File: src/rtl/alu_sched.sv
// rtl/alu_sched.sv - two-requester round-robin scheduler for one shared ALU
// Optional MUL support is enabled by defining ALU_SCHED_MUL_EN.
module alu_sched #(
  parameter int MUL_LAT = 3
) (
  input  logic        clk_i,
  input  logic        rst_i,
  input  logic        req0_valid_i,
  input  logic        req1_valid_i,
  output logic        req0_ready_o,
  output logic        req1_ready_o,
  input  logic [31:0] req0_src1_i,
  input  logic [31:0] req0_src2_i,
  input  logic [31:0] req1_src1_i,
  input  logic [31:0] req1_src2_i,
  input  logic [2:0]  req0_ctr_i,
  input  logic [2:0]  req1_ctr_i,
  output logic [31:0] alu_src1_o,
  output logic [31:0] alu_src2_o,
  output logic [2:0]  alu_ctr_o,
  input  logic [31:0] alu_res_i,
  output logic        rsp_valid_o,
  input  logic        rsp_ready_i,
  output logic        rsp_id_o,
  output logic [31:0] rsp_res_o,
  output logic        rsp_err_o,
  output logic        busy_o
);

`ifdef ALU_SCHED_MUL_EN
  localparam bit MulEn = 1'b1;
`else
  localparam bit MulEn = 1'b0;
`endif
  localparam logic [2:0] OpMul = 3'b101;

  typedef enum logic [1:0] {IDLE, EXEC, RESP} state_t;

  state_t      state_q, state_d;
  logic [2:0]  cnt_q, cnt_d;
  logic        rr_q, rr_d;
  logic [31:0] src1_q, src1_d, src2_q, src2_d, res_q, res_d;
  logic [2:0]  ctr_q, ctr_d;
  logic        id_q, id_d;
  logic        mul_err_q, mul_err_d;
  logic        err_q, err_d;
  logic        grant0, grant1, gid;
  logic [2:0]  ctr_in;
  logic        is_mul;

  always_comb begin
    state_d   = state_q;
    cnt_d     = cnt_q;
    rr_d      = rr_q;
    src1_d    = src1_q;
    src2_d    = src2_q;
    ctr_d     = ctr_q;
    id_d      = id_q;
    mul_err_d = mul_err_q;
    res_d     = res_q;
    err_d     = err_q;
    grant0    = 1'b0;
    grant1    = 1'b0;
    gid       = 1'b0;
    ctr_in    = 3'b000;
    is_mul    = 1'b0;
    case (state_q)
      IDLE: begin
        if (req0_valid_i || req1_valid_i) begin
          // rr_q remembers the last winner; a tie goes to the other requester
          gid       = (req0_valid_i && req1_valid_i) ? ~rr_q : req1_valid_i;
          grant0    = ~gid;
          grant1    = gid;
          ctr_in    = gid ? req1_ctr_i : req0_ctr_i;
          is_mul    = (ctr_in == OpMul);
          src1_d    = gid ? req1_src1_i : req0_src1_i;
          src2_d    = gid ? req1_src2_i : req0_src2_i;
          mul_err_d = is_mul && !MulEn;
          ctr_d     = (is_mul && !MulEn) ? 3'b000 : ctr_in;
          cnt_d     = (is_mul && MulEn) ? 3'(MUL_LAT - 1) : 3'd0;
          id_d      = gid;
          rr_d      = gid;
          state_d   = EXEC;
        end
      end
      EXEC: begin
        if (cnt_q == 3'd0) begin
          res_d   = mul_err_q ? 32'd0 : alu_res_i;
          err_d   = mul_err_q;
          state_d = RESP;
        end else begin
          cnt_d = cnt_q - 3'd1;
        end
      end
      RESP: begin
        if (rsp_ready_i) state_d = IDLE;
      end
      default: state_d = IDLE;
    endcase
  end

  always_ff @(posedge clk_i or negedge rst_i) begin
    if (!rst_i) begin
      state_q   <= IDLE;
      cnt_q     <= 3'd0;
      rr_q      <= 1'b1;
      src1_q    <= 32'd0;
      src2_q    <= 32'd0;
      ctr_q     <= 3'b000;
      id_q      <= 1'b0;
      mul_err_q <= 1'b0;
      res_q     <= 32'd0;
      err_q     <= 1'b0;
    end else begin
      state_q   <= state_d;
      cnt_q     <= cnt_d;
      rr_q      <= rr_d;
      src1_q    <= src1_d;
      src2_q    <= src2_d;
      ctr_q     <= ctr_d;
      id_q      <= id_d;
      mul_err_q <= mul_err_d;
      res_q     <= res_d;
      err_q     <= err_d;
    end
  end

  // ready is combinational, so it must also be masked while reset is held
  assign req0_ready_o = grant0 & rst_i;
  assign req1_ready_o = grant1 & rst_i;
  assign alu_src1_o   = src1_q;
  assign alu_src2_o   = src2_q;
  assign alu_ctr_o    = ctr_q;
  assign rsp_valid_o  = (state_q == RESP);
  assign rsp_id_o     = id_q;
  assign rsp_res_o    = res_q;
  assign rsp_err_o    = err_q;
  assign busy_o       = (state_q != IDLE);

endmodule

File: config.mk
export PLATFORM = asap7
export DESIGN_NAME = alu_sched
export DESIGN_NICKNAME = d
export VERILOG_FILES = /design/src/rtl/alu_sched.sv
export SDC_FILE = /design/constraint.sdc
export NUM_CORES = 1
export LEC_CHECK = 0
export ABC_CLOCK_PERIOD_IN_PS = 215
export BUFFER_PORTS_ARGS = -buffer_cell BUFx4_ASAP7_75t_R
export CAP_MARGIN = 20
export CORE_MARGIN = 1
export CORE_UTILIZATION = 28
export CORNER = TC
export DETAILED_ROUTE_END_ITERATION = 8
export PLACE_DENSITY = 0.55
export SLEW_MARGIN = 25
export SYNTH_ARGS = -nofsm -noshare
export SYNTH_HDL_FRONTEND = slang
export SYNTH_SLANG_ARGS = --single-unit
File: constraint.sdc
# times in ps, capacitances in fF
create_clock -name clk_i -period 215 [get_ports clk_i]
set_input_delay 43 -clock clk_i [delete_from_list [all_inputs] [get_ports clk_i]]
set_output_delay 43 -clock clk_i [all_outputs]
set_load 5 [all_outputs]
Yosys cells after proc, flatten, opt, wreduce, memory -nomap -nowiden --
Index checks and enable logic that the tools add are counted. Widths: inputs -> output; s select.
Storage, ports and cells: register bits after elaboration 108, bits in latches 0, RAM bits 0, ROM bits 0, output and inout bits 105, logic and storage cells 49, memories kept 0
Operators by class: add/sub/neg operators 1, $mul 0, divide/modulo/power cells 0, order comparisons 0, equality and inequality tests 7, shifts and indexed selects 0, mux-type cells 17, bitwise gates (word level) 4, reductions and logical operators 10
Operators by type and width (count):
- $mux 32 | 3
- $mux 3 | 4
- $mux 2 | 3
- $ne 2x2->1 const B | 3
- $pmux 2 s3 | 1
- $pmux 3 s2 | 1
- $reduce_and 3->1 | 2
- $mux 1 | 5
- $reduce_and 2->1 | 2
- $reduce_bool 2->1 | 2
- $eq 3x3->1 const B | 1
- $logic_not 3->1 | 1
- $sub 3x1->3 const B | 1
- $and 1x1->1 | 2
- $eq 2x1->1 const B | 1
- $eq 2x2->1 const B | 1
- $logic_not 2->1 | 1
- $ne 2x1->1 const B | 1
- $not 1->1 | 2
- $logic_and 1x1->1 | 1
- $logic_or 1x1->1 | 1

Longest topological paths before layout --
Gate-level depths: netlist of the first run.
depth in word-level cells 6, gate-level depth with buffers 7, mapped depth without buffers 5

Worst setup path before layout of the first run --
No wires, ideal clock.
path kind register to output, start point register state_q[1], end point output req0_ready_o, arrival 198.7 ps, required time 172.0 ps, path slack -26.7 ps, stages on the path, launching flop included 5, cells stage by stage DFFASRHQNx1 > AND2x4 > OA21x2 > BUFx2 > AND3x1
On the way: word-level cells in the longest chain between the ends 3
RTL lines:
- from (decl) | RTL line 39 | state_t state_q, state_d;
- from (signal assigned) | RTL line 115 | state_q <= state_d;
- $logic_not 2->1 | RTL line 67 | case (state_q)
- $mux 1 | RTL line 67
- $and 1x1->1 | RTL line 129 | assign req0_ready_o = grant0 & rst_i;
- to (decl) | RTL line 10 | output logic req0_ready_o,
Every way passes these cells.

Final worst setup path of the first run --
Same ends and word-level chain as after synthesis.

==> out/results.txt, run 1 <==
Most common cell after layout, fill and taps aside - BUFx4
Worst slew margin - 0.3328
Placed inst area - 120.8 um^2
H-tree levels - 3
Die Span X - 19.26 um
Final WS setup - -75.70 ps
Crit path top cell by count - BUFx6f
# rows - 63
Post-route DRC - 0
Seq/Total Area, Yosys - 0.4908
Worst EP required - 172 ps
Vias post-DR - 7,527
Worst Hold End - state_q[1]
Synth area leaders - DFFASRHQNx1 (49%), OA211x2 (9.5%), INVx1 (9.3%)
Initial Utilization - 0.2847
GRT Overall Usage - 0.08003
Worst vdd ir - 9.477 mV
Die Y - 19.26 um
Final Non-Filler Cells - 1,278
Critical path class - reg -> out
PwrDens - 33,640 nW/um^2
RePlAce Congestion - 0.5428
Min-delay src - rsp_ready_i
Reg2reg end - alu_src2_o[14]
Area Growth Syn to Fin - 71.35%
Filler instances - 1,592
TritonCTS clock tree - done
Nets - 1,319
Number of CTS-inserted buffers - 9
Placeable Area - 293.0 um^2
Mapped Cells - 625
Final setup viols - 171
Arrival @ worst endpoint - 248 ps
Clock tree buffer depth - 2
Slowest CP cell - DFFASRHQNx1
Worst skew pair latency - 68 ps
Final ANT Viol Nets - 0
Clock skew - 5.143 ps
Largest net degree at the start of global routing - 69
Worst stage delay on the critical path - 67 ps
Final Max Slew Viols - 0
Fin area - 142.9 um^2
Root buffer cell - BUFx4
Number of inserted diodes - 0
Dpl cells - 1,136
Reg2Reg Setup Slack - -51 ps
Unrepaired setup endpoints after global routing - yes
Distinct cells, synth - 25
Final hold vios - 0
Worst min-delay path class - in -> reg
Full die area - 370.9 um^2
Clk slew on worst S/H paths - 32 ps
Grt ovf - 0
Maximum clock rate - 3.440 GHz
Hold Path Depth - 3
Most frequent cells in the layout - BUFx4 (180), INVx1 (160), BUFx6f (136), BUFx3 (112)
First-pass GRT wire length - 3719 um
Footprint of the multi-input gates - 32.19 um^2
I/O pin total - 276
Flops & latches, synth - 108
Largest area contributor in the netlist - DFFASRHQNx1
Critical Path, Cell by Cell - AND2x4, OA21x2, BUFx6f, AND3x4, BUFx6f
Ys Warns - 1
Post-synth top area share - 0.4908
Synth Area per Inst - 0.1335 um^2
Crit end category - output port
Failing checks - setup timing
Max-cap viol count - 0
WL per Instance - 1.969 um
Cell leakage power - 125.1 nW
Sequential cell area - 40.94 um^2
Final period util - 1.352
Critical Path Source Type - register
DRT Pass-1 Iters - 4
Final WL - 2516 um
I/O Buffers - 275
Reg2Reg Depth - 8
Cell area after synthesis - 83.41 um^2
Vias in the first global route - 7,110
DR vias/cell - 5.890
Crit path max fanout - 2
Share of cells above drive strength 1 - 0.5026
1st-iter DRT viols - 109
Clk sinks - 108
RR Startpoint - state_q[0]
Post-route minimum period - 290.7 ps
Outcome - finished, violations left
Worst-margin pin slew - 213.5 ps
DP HPWL - 1740 um
-- what timing repair did --
| item | in CTS | in global routing |
|---|---|---|
| cloned | 11 | 6 |
| resized for setup | 266 | 52 |
| setup buffers | 75 | 39 |
| endpoints found under the hold margin | 1 | 1 |
| hold buffers | 2 | 1 |
| pin swaps | 30 | 30 |
| setup endpoints to repair | 207 | 211 |
-- stage by stage --
| stage | total power [mW] | TNS (ps) | hold WS, ps | setup slack, ps | utilization |
|---|---|---|---|---|---|
| 2_1_floorplan | 2.725 | -1497 | 16.33 | -20.97 | - |
| 6_report | 4.808 | -3767 | 3.834 | -75.70 | 0.4878 |
| 3_3_place_gp | 3.483 | -2057 | 44.11 | -33.11 | 0.4124 |
| 3_5_place_dp | 3.488 | -2228 | 44.15 | -34.55 | 0.4124 |
| 5_1_grt | 4.974 | -5077 | 0.6495 | -83.57 | 0.4878 |
| 4_1_cts | 4.599 | -4226 | 0.6256 | -77.74 | 0.4701 |
-- Yosys cell counts --
master	instances
INVx1	177
DFFASRHQNx1	108
OA211x2	68
NAND2x1	67
AOI21x1	65
AND3x1	37
AO21x2	21
AO21x1	16
BUFx2	16
BUFx3	14
BUFx6f	10
OA21x2	5
OAI21x1	4
AND4x1	3
OR3x1	3
AND2x2	2
AND2x4	1
AND3x2	1
AND3x4	1
AO32x1	1
INVx2	1
NOR2x1	1
OAI22x1	1
OR4x1	1
TIEHIx1	1
-- power by group --
part	total (mW)	internal, mW	leakage [nW]	switching (mW)
logic	3.34	1.81	104	1.54
registers	1.14	0.990	19.1	0.147
clock network	0.327	0.111	2.07	0.216
total	4.81	2.91	125	1.90
-- cell families after synthesis --
family / after synthesis / share of synthesized area
AO/OA/AOI/OAI: 181 / 0.2433
buffers and inverters: 218 / 0.1397
flip-flops: 108 / 0.4908
other: 1 / 0.0005244
AND/OR/NAND/NOR: 117 / 0.1257
-- flip-flops by register name, summed over array words and instances, names as in the netlist --
register	count
alu_ctr_o	3
alu_src2_o	32
rsp_err_o	1
rsp_res_o	32
state_q	2
mul_err_q	1
cnt_q	3
rr_q	1
alu_src1_o	32
rsp_id_o	1
-- worst max path at each step --
stage / from / end / depth (start not counted)
3_5_place_dp: state_q[0] / alu_src2_o[23] / 6
5_1_grt: state_q[1] / req0_ready_o / 5
6_report: state_q[1] / req0_ready_o / 5
2_1_floorplan: state_q[1] / alu_src1_o[0] / 6
3_3_place_gp: state_q[0] / req0_ready_o / 5
4_1_cts: state_q[0] / req0_ready_o / 5
-- per-layer routing --
metal	up-vias	global-route usage	routed length, um
M7	-	0	0
M6	0	0	0
M5	0	0.02892	147
M4	153	0.03929	296
M3	463	0.1429	1098
M2	4003	0.1856	973
M1	2908	-	-
-- worst max-delay path: cells and delay by family (launching register included) --
family | cells | cell delay, ps
compound gates | 1 | 25
flops | 1 | 67
buf+inv | 2 | 37
simple gates | 2 | 50
-- cell type report --
type / instances / area share
timing repair buffer: 440 / 0.3595
sequential: 108 / 0.2864
multi-input combinational: 303 / 0.2252
inverter: 178 / 0.05692
tie: 108 / 0.03305
tap: 126 / 0.02571
clock buffer: 10 / 0.007855
clock inverter: 5 / 0.005304
Note: power is estimated with default switching activity, not from simulation.
==> inputs of run 2 (changes only) <==
--- a/config.mk
+++ b/config.mk
@@ -12,7 +12,7 @@
 export CORE_UTILIZATION = 28
 export CORNER = TC
 export DETAILED_ROUTE_END_ITERATION = 8
-export PLACE_DENSITY = 0.55
+export PLACE_DENSITY = 0.62
 export SLEW_MARGIN = 25
 export SYNTH_ARGS = -nofsm -noshare
 export SYNTH_HDL_FRONTEND = slang
==> run 2 against run 1 <==
  * The flow still finishes with violations (setup timing)
  * Count of clock-buffer cells in the layout grew 1
  * Die area is the same
  * Utilization grew 0.14 points
  * Clock power up 5%
  * Non-clock buffer count shrank 1
  * Routed wire length is essentially flat
  * Combinational power about the same
  * Global-route usage barely moved
  * Power about the same
  * Cell count is 0.16% lower
  * Worst setup slack better by 15 ps
==> out/results.txt, run 2 (synthesis results as in run 1) <==
Failing checks - setup timing (unchanged)
Full die area - 370.9 um^2 (unchanged)
Unrepaired setup endpoints after global routing - yes (unchanged)
Post-route minimum period - 275.8 ps (was 290.7 ps)
Maximum clock rate - 3.626 GHz (was 3.440 GHz)
Final setup viols - 174 (was 171)
Crit end category - output port (unchanged)
DRT Pass-1 Iters - 4 (unchanged)
Final setup TNS - -4599 ps (was -3767 ps)
Final ANT Viol Nets - 0 (unchanged)
Final Non-Filler Cells - 1,276 (was 1,278)
Final WS setup - -60.78 ps (was -75.70 ps)
Clk sinks - 108 (unchanged)
Grt ovf - 0 (unchanged)
GRT Overall Usage - 0.08039 (was 0.08003)
Final period util - 1.283 (was 1.352)
Worst min-delay path class - in -> reg (unchanged)
Vias post-DR - 7,596 (was 7,527)
Worst stage delay on the critical path - 72 ps (was 67 ps)
Vias in the first global route - 7,138 (was 7,110)
CP top delay family - flip-flops (unchanged)
Worst Setup SP - state_q[1] (unchanged)
Initial Utilization - 0.2847 (unchanged)
Area Growth Syn to Fin - 71.84% (was 71.35%)
RR Startpoint - state_q[1] (was state_q[0])
WL per Instance - 1.970 um (was 1.969 um)
TritonCTS clock tree - done (unchanged)
Reg2reg end - alu_src1_o[14] (was alu_src2_o[14])
Clk slew on worst S/H paths - 34 ps (was 32 ps)
Hold WS - 7.548 ps (was 3.834 ps)
Crit path to - req0_ready_o (unchanged)
Cell leakage power - 126.0 nW (was 125.1 nW)
Fin area - 143.3 um^2 (was 142.9 um^2)
M4 routed WL - 281 um (was 296 um)
Routed wl M3 - 1111 um (was 1098 um)
CP bufs+invs - 1 (was 2)
Reg2Reg Setup Slack - -59 ps (was -51 ps)
Worst slew margin - 0.4207 (was 0.3328)
PwrDens - 33,550 nW/um^2 (was 33,640 nW/um^2)
Max-cap viol count - 0 (unchanged)
Clock tree buffer depth - 2 (unchanged)
Most common cell after layout, fill and taps aside - BUFx4 (unchanged)
DR vias/cell - 5.953 (was 5.890)
Share of cells above drive strength 1 - 0.5035 (was 0.5026)
Critical Path, Cell by Cell - AND2x4, OA21x2, AND3x4, BUFx6f (was AND2x4, OA21x2, BUFx6f, AND3x4, BUFx6f)
M4 Use GR - 0.03555 (was 0.03929)
Reg2Reg Depth - 8 (unchanged)
Power, Total - 4.808 mW (about the same)
Worst skew pair latency - 68 ps (about the same)
I/O pin total - 276 (unchanged)
Worst vdd ir - 9.461 mV (was 9.477 mV)
Die Span X - 19.26 um (unchanged)
DP HPWL - 1725 um (was 1740 um)
Number of inserted diodes - 0 (unchanged)
Crit path depth - 4 (was 5)
Root buffer cell - BUFx4 (unchanged)
Outcome - finished, violations left (unchanged)
H-tree levels - 3 (unchanged)
I/O Buffers - 275 (unchanged)
Number of CTS-inserted buffers - 9 (unchanged)
Final Max Slew Viols - 0 (unchanged)
M2 wire length - 962 um (was 973 um)
Largest net degree at the start of global routing - 58 (was 69)
M2 Use GR - 0.1823 (was 0.1856)
Final WL - 2514 um (was 2516 um)
1st-iter DRT viols - 129 (was 109)
Dpl ws - -31.90 ps (was -34.55 ps)
Most frequent cells in the layout - BUFx4 (182), INVx1 (159), BUFx6f (144), DFFASRHQNx1 (108), TIEHIx1 (108) (was BUFx4 (180), INVx1 (160), BUFx6f (136), BUFx3 (112))
Critical path class - reg -> out (unchanged)
Critical Path Source Type - register (unchanged)
Worst EP required - 172 ps (about the same)
First-pass GRT wire length - 3729 um (was 3719 um)
# rows - 63 (unchanged)
Nets - 1,316 (was 1,319)
Die Y - 19.26 um (unchanged)
Placeable Area - 293.0 um^2 (unchanged)
Dpl cells - 1,141 (was 1,136)
RePlAce Congestion - 0.5432 (was 0.5428)
Final hold vios - 0 (unchanged)
Post-route DRC - 0 (unchanged)
Crit path max fanout - 2 (unchanged)
Finished Core Util - 0.4892 (was 0.4878)
Grt peak-use layer - M2 (unchanged)
Worst-margin pin slew - 185.4 ps (was 213.5 ps)
Arrival @ worst endpoint - 233 ps (was 248 ps)
Clock skew - 4.495 ps (was 5.143 ps)
Placed inst area - 121.7 um^2 (was 120.8 um^2)
Slowest CP cell - DFFASRHQNx1 (unchanged)
M3 Track Usage GR - 0.1477 (was 0.1429)
==> run 2: changes by cell type in the layout (fill, tap and decap cells not counted), sizes merged <==
cell / previous run / this run
AND3: 44 / 42
CKINVDC: 1 / 2
INV: 182 / 181
==> run 2: worst min path at each step <==
| stage | start | endpoint | slack (ps) | cells past startpoint |
|---|---|---|---|---|
| final | alu_res_i[0] | rsp_res_o[0] | 8 | 3 |
| after global routing | alu_res_i[0] | rsp_res_o[0] | 2 | 3 |
| after CTS | alu_res_i[0] | rsp_res_o[0] | 5 | 3 |
| after detailed placement | alu_src1_o[2] | alu_src1_o[2] | 58 | 1 |
| after global placement | alu_src1_o[10] | alu_src1_o[10] | 57 | 1 |
| after floorplan | rst_i | rr_q | 16 | 0 |
==> run 2: power by group <==
part           leakage, nW  internal, mW  switching (mW)
combinational          105          1.80            1.53
sequential            19.1         0.991           0.151
clock                 2.21         0.125           0.217
total                  126          2.91            1.89
==> run 2: layout make-up <==
type | instances | area (um^2)
clock inverter | 5 | 0.9040
inverter | 178 | 8.121
clock buffer | 11 | 1.298
tie | 108 | 4.724
sequential | 108 | 40.94
fill | 1514 | 149.7
tap | 126 | 3.674
multi-input combinational | 301 | 31.74
timing repair buffer | 439 | 51.93
==> run 2: worst min-delay path: stages <==
cell    delay (ps)
BUFx4           22
AND3x1          15
AO21x1          17
==> run 2: per-layer routing <==
metal / vias to the layer above / share of wire
M4: 154 / 0.11
M7: - / 0
M6: 0 / 0
M1: 2899 / -
M3: 487 / 0.44
M2: 4056 / 0.38
M5: 0 / 0.063
==> run 2: timing repair <==
action,CTS,global route
gates resized for setup,271,38
setup endpoints to repair,208,212
cloned,14,4
hold buffers,1,0
pin swaps,13,11
hold endpoints to repair,1,0
setup buffers,71,33
==> inputs of run 3 (changes only) <==
--- a/config.mk
+++ b/config.mk
@@ -5,15 +5,16 @@
 export SDC_FILE = /design/constraint.sdc
 export NUM_CORES = 1
 export LEC_CHECK = 0
-export ABC_CLOCK_PERIOD_IN_PS = 215
+export ABC_CLOCK_PERIOD_IN_PS = 270
 export BUFFER_PORTS_ARGS = -buffer_cell BUFx4_ASAP7_75t_R
 export CAP_MARGIN = 20
 export CORE_MARGIN = 1
 export CORE_UTILIZATION = 28
 export CORNER = TC
 export DETAILED_ROUTE_END_ITERATION = 8
-export PLACE_DENSITY = 0.62
+export PLACE_DENSITY = 0.6
 export SLEW_MARGIN = 25
 export SYNTH_ARGS = -nofsm -noshare
 export SYNTH_HDL_FRONTEND = slang
 export SYNTH_SLANG_ARGS = --single-unit
+export TNS_END_PERCENT = 50
==> constraint.sdc (replaced) <==
# times in ps, capacitances in fF
create_clock -name clk_i -period 270 [get_ports clk_i]
set_input_delay 54 -clock clk_i [delete_from_list [all_inputs] [get_ports clk_i]]
set_output_delay 54 -clock clk_i [all_outputs]
set_load 5 [all_outputs]
==> run 3 against run 2 <==
  * The flow still finishes with violations (setup timing)
  * Clock power fell by 19%
  * Die area did not move
  * Critical endpoint unchanged
  * Highest routed layer unchanged
  * Register-to-register slack improved by 66 ps
==> out/results.txt, run 3 (synthesis results as in run 1) <==
Worst stage delay on the critical path - 68 ps (was 72 ps)
DRT Pass-1 Iters - 4 (unchanged)
Worst EP required - 216 ps (was 172 ps)
Final Max Slew Viols - 0 (unchanged)
Cell leakage power - 93.37 nW (was 126.0 nW)
WL per Instance - 2.007 um (was 1.970 um)
Area Growth Syn to Fin - 47.33% (was 71.84%)
Dpl cells - 1,120 (was 1,141)
Vias post-DR - 6,837 (was 7,596)
First-pass GRT wire length - 3468 um (was 3729 um)
Clock tree buffer depth - 2 (unchanged)
Most frequent cells in the layout - BUFx4 (280), INVx1 (175), DFFASRHQNx1 (108), TIEHIx1 (108), OA211x2 (68) (was BUFx4 (182), INVx1 (159), BUFx6f (144), DFFASRHQNx1 (108), TIEHIx1 (108))
Nets - 1,185 (was 1,316)
Clock Power Share - 0.092 (was 0.071)
Placeable Area - 293.0 um^2 (unchanged)
Critical Path, Cell by Cell - AND2x4, OA21x2, AND3x1, BUFx6f (was AND2x4, OA21x2, AND3x4, BUFx6f)
Vias in the first global route - 6,519 (was 7,138)
Final setup viols - 3 (was 174)
Grt ovf - 0 (unchanged)
Worst vdd ir - 5.666 mV (was 9.461 mV)
Final hold vios - 0 (unchanged)
Failing checks - setup timing (unchanged)
Die Span X - 19.26 um (unchanged)
CP bufs+invs - 1 (unchanged)
Fin area - 122.9 um^2 (was 143.3 um^2)
Number of inserted diodes - 0 (unchanged)
Max-cap viol count - 0 (unchanged)
Final period util - 1.075
Worst skew pair latency - 70 ps (was 68 ps)
Root buffer cell - BUFx4 (unchanged)
Unrepaired setup endpoints after global routing - yes (unchanged)
Sequential Power Share - 0.309 (was 0.237)
1st-iter DRT viols - 144 (was 129)
TritonCTS clock tree - done (unchanged)
Final ANT Viol Nets - 0 (unchanged)
Worst slew margin - 0.3838 (was 0.4207)
Worst min-delay path class - in -> async (was in -> reg)
Logic pwr share - 0.599 (was 0.691)
Clock skew - 6.460 ps (was 4.495 ps)
Share of cells above drive strength 1 - 0.4210 (was 0.5035)
Final Non-Filler Cells - 1,145 (was 1,276)
RePlAce Congestion - 0.5567 (was 0.5432)
Sw Ratio - 0.4368 (was 0.3938)
DR vias/cell - 5.971 (was 5.953)
PwrDens - 24,450 nW/um^2 (was 33,550 nW/um^2)
Maximum clock rate - 3.445 GHz
Crit end category - output port (unchanged)
Reg2Reg Setup Slack - 7 ps (was -59 ps)
Final WS setup - -20.27 ps (was -60.78 ps)
Largest net degree at the start of global routing - 106 (was 58)
Clk sinks - 108 (unchanged)
Initial Utilization - 0.2847 (unchanged)
Post-route DRC - 0 (unchanged)
CP top delay family - flip-flops (unchanged)
Full die area - 370.9 um^2 (unchanged)
DP HPWL - 1773 um (was 1725 um)
Number of CTS-inserted buffers - 9 (unchanged)
P_sw - 1.313 mW (was 1.893 mW)
Crit path max fanout - 2 (unchanged)
Placed inst area - 119.4 um^2 (was 121.7 um^2)
# rows - 63 (unchanged)
GRT Overall Usage - 0.07497 (was 0.08039)
Arrival @ worst endpoint - 236 ps (was 233 ps)
Clk slew on worst S/H paths - 37 ps (was 34 ps)
Final WL - 2298 um (was 2514 um)
Critical Path Source Type - register (unchanged)
Critical path class - reg -> out (unchanged)
Most common cell after layout, fill and taps aside - BUFx4 (unchanged)
Slowest CP cell - DFFASRHQNx1 (unchanged)
Int Power - 1.692 mW (was 2.915 mW)
Outcome - finished, violations left (unchanged)
Post-route minimum period - 290.3 ps
Die Y - 19.26 um (unchanged)
H-tree levels - 3 (unchanged)
I/O pin total - 276 (unchanged)
Worst-margin pin slew - 197.2 ps (was 185.4 ps)
Filler instances - 1,534 (was 1,514)
I/O Buffers - 275 (unchanged)
[run 3: cell count changes in the layout (fill, tap and decap cells not counted), sizes merged]
cell,before,now
INV,181,182
BUF,450,321
AND3,42,39
[run 3: metrics by stage]
| step | hold WS, ps | worst slack (ps) | power [mW] | TNS, ps | util |
|---|---|---|---|---|---|
| 6_report | 10.33 | -20.27 | 3.005 | -45.85 | 0.4194 |
| 5_1_grt | 6.627 | -34.56 | 3.123 | -98.56 | 0.4194 |
| 4_1_cts | 7.612 | -24.67 | 3.027 | -62.71 | 0.4183 |
| 3_5_place_dp | 55.75 | 14.26 | 2.727 | 0 | 0.4075 |
| 3_3_place_gp | 55.76 | 16.93 | 2.716 | 0 | 0.4075 |
| 2_1_floorplan | 27.33 | 17.29 | 2.161 | 0 | - |
[run 3: per-layer routing]
layer | vias up | track usage | wire length, um
M2 | 3612 | 0.1657 | 864
M7 | - | 0 | 0
M6 | 0 | 0 | 0
M3 | 454 | 0.1303 | 958
M1 | 2631 | - | -
M4 | 140 | 0.04783 | 323
M5 | 0 | 0.02992 | 152
[run 3: worst min-delay path: stages]
cell and delay, ps:
BUFx2 15, BUFx4 25, BUFx2 23
[run 3: power by group through the flow]
| stage | combinational, mW | clock [mW] | sequential (mW) |
|---|---|---|---|
| floorplan | 1.23 | 0 | 0.934 |
| global placement | 1.77 | 0 | 0.947 |
| detailed placement | 1.78 | 0 | 0.947 |
| CTS | 1.81 | 0.286 | 0.931 |
| global route | 1.88 | 0.299 | 0.944 |
| finish | 1.80 | 0.277 | 0.929 |
[run 3: path summary, 6_finish.rpt]
kind                               start              to  depth (start not counted)
min reg2reg                alu_src1_o[7]   alu_src1_o[7]                          1
max reg2reg                         rr_q  alu_src1_o[19]                          7
max                           state_q[1]    req0_ready_o                          4
max in group asynchronous          rst_i            rr_q                          3
min                                rst_i  alu_src2_o[15]                          3
min in group clk_i           rsp_ready_i      state_q[1]                          3
[run 3: what timing repair did]
action	in CTS	in global routing
resized for setup	12	2
setup buffers	6	1
hold endpoints to repair	3	0
endpoints found under the setup margin	4	16
hold buffers	2	0
pin swaps	3	2
[run 3: final cells by class]
class / instances / area, um^2 / share of cell area
tie: 108 / 4.724 / 0.03844
clock inverter: 6 / 1.108 / 0.009016
tap: 126 / 3.674 / 0.02990
multi-input combinational: 298 / 30.84 / 0.2509
inverter: 178 / 7.844 / 0.06383
timing repair buffer: 311 / 32.64 / 0.2656
sequential: 108 / 40.94 / 0.3331
clock buffer: 10 / 1.123 / 0.009135
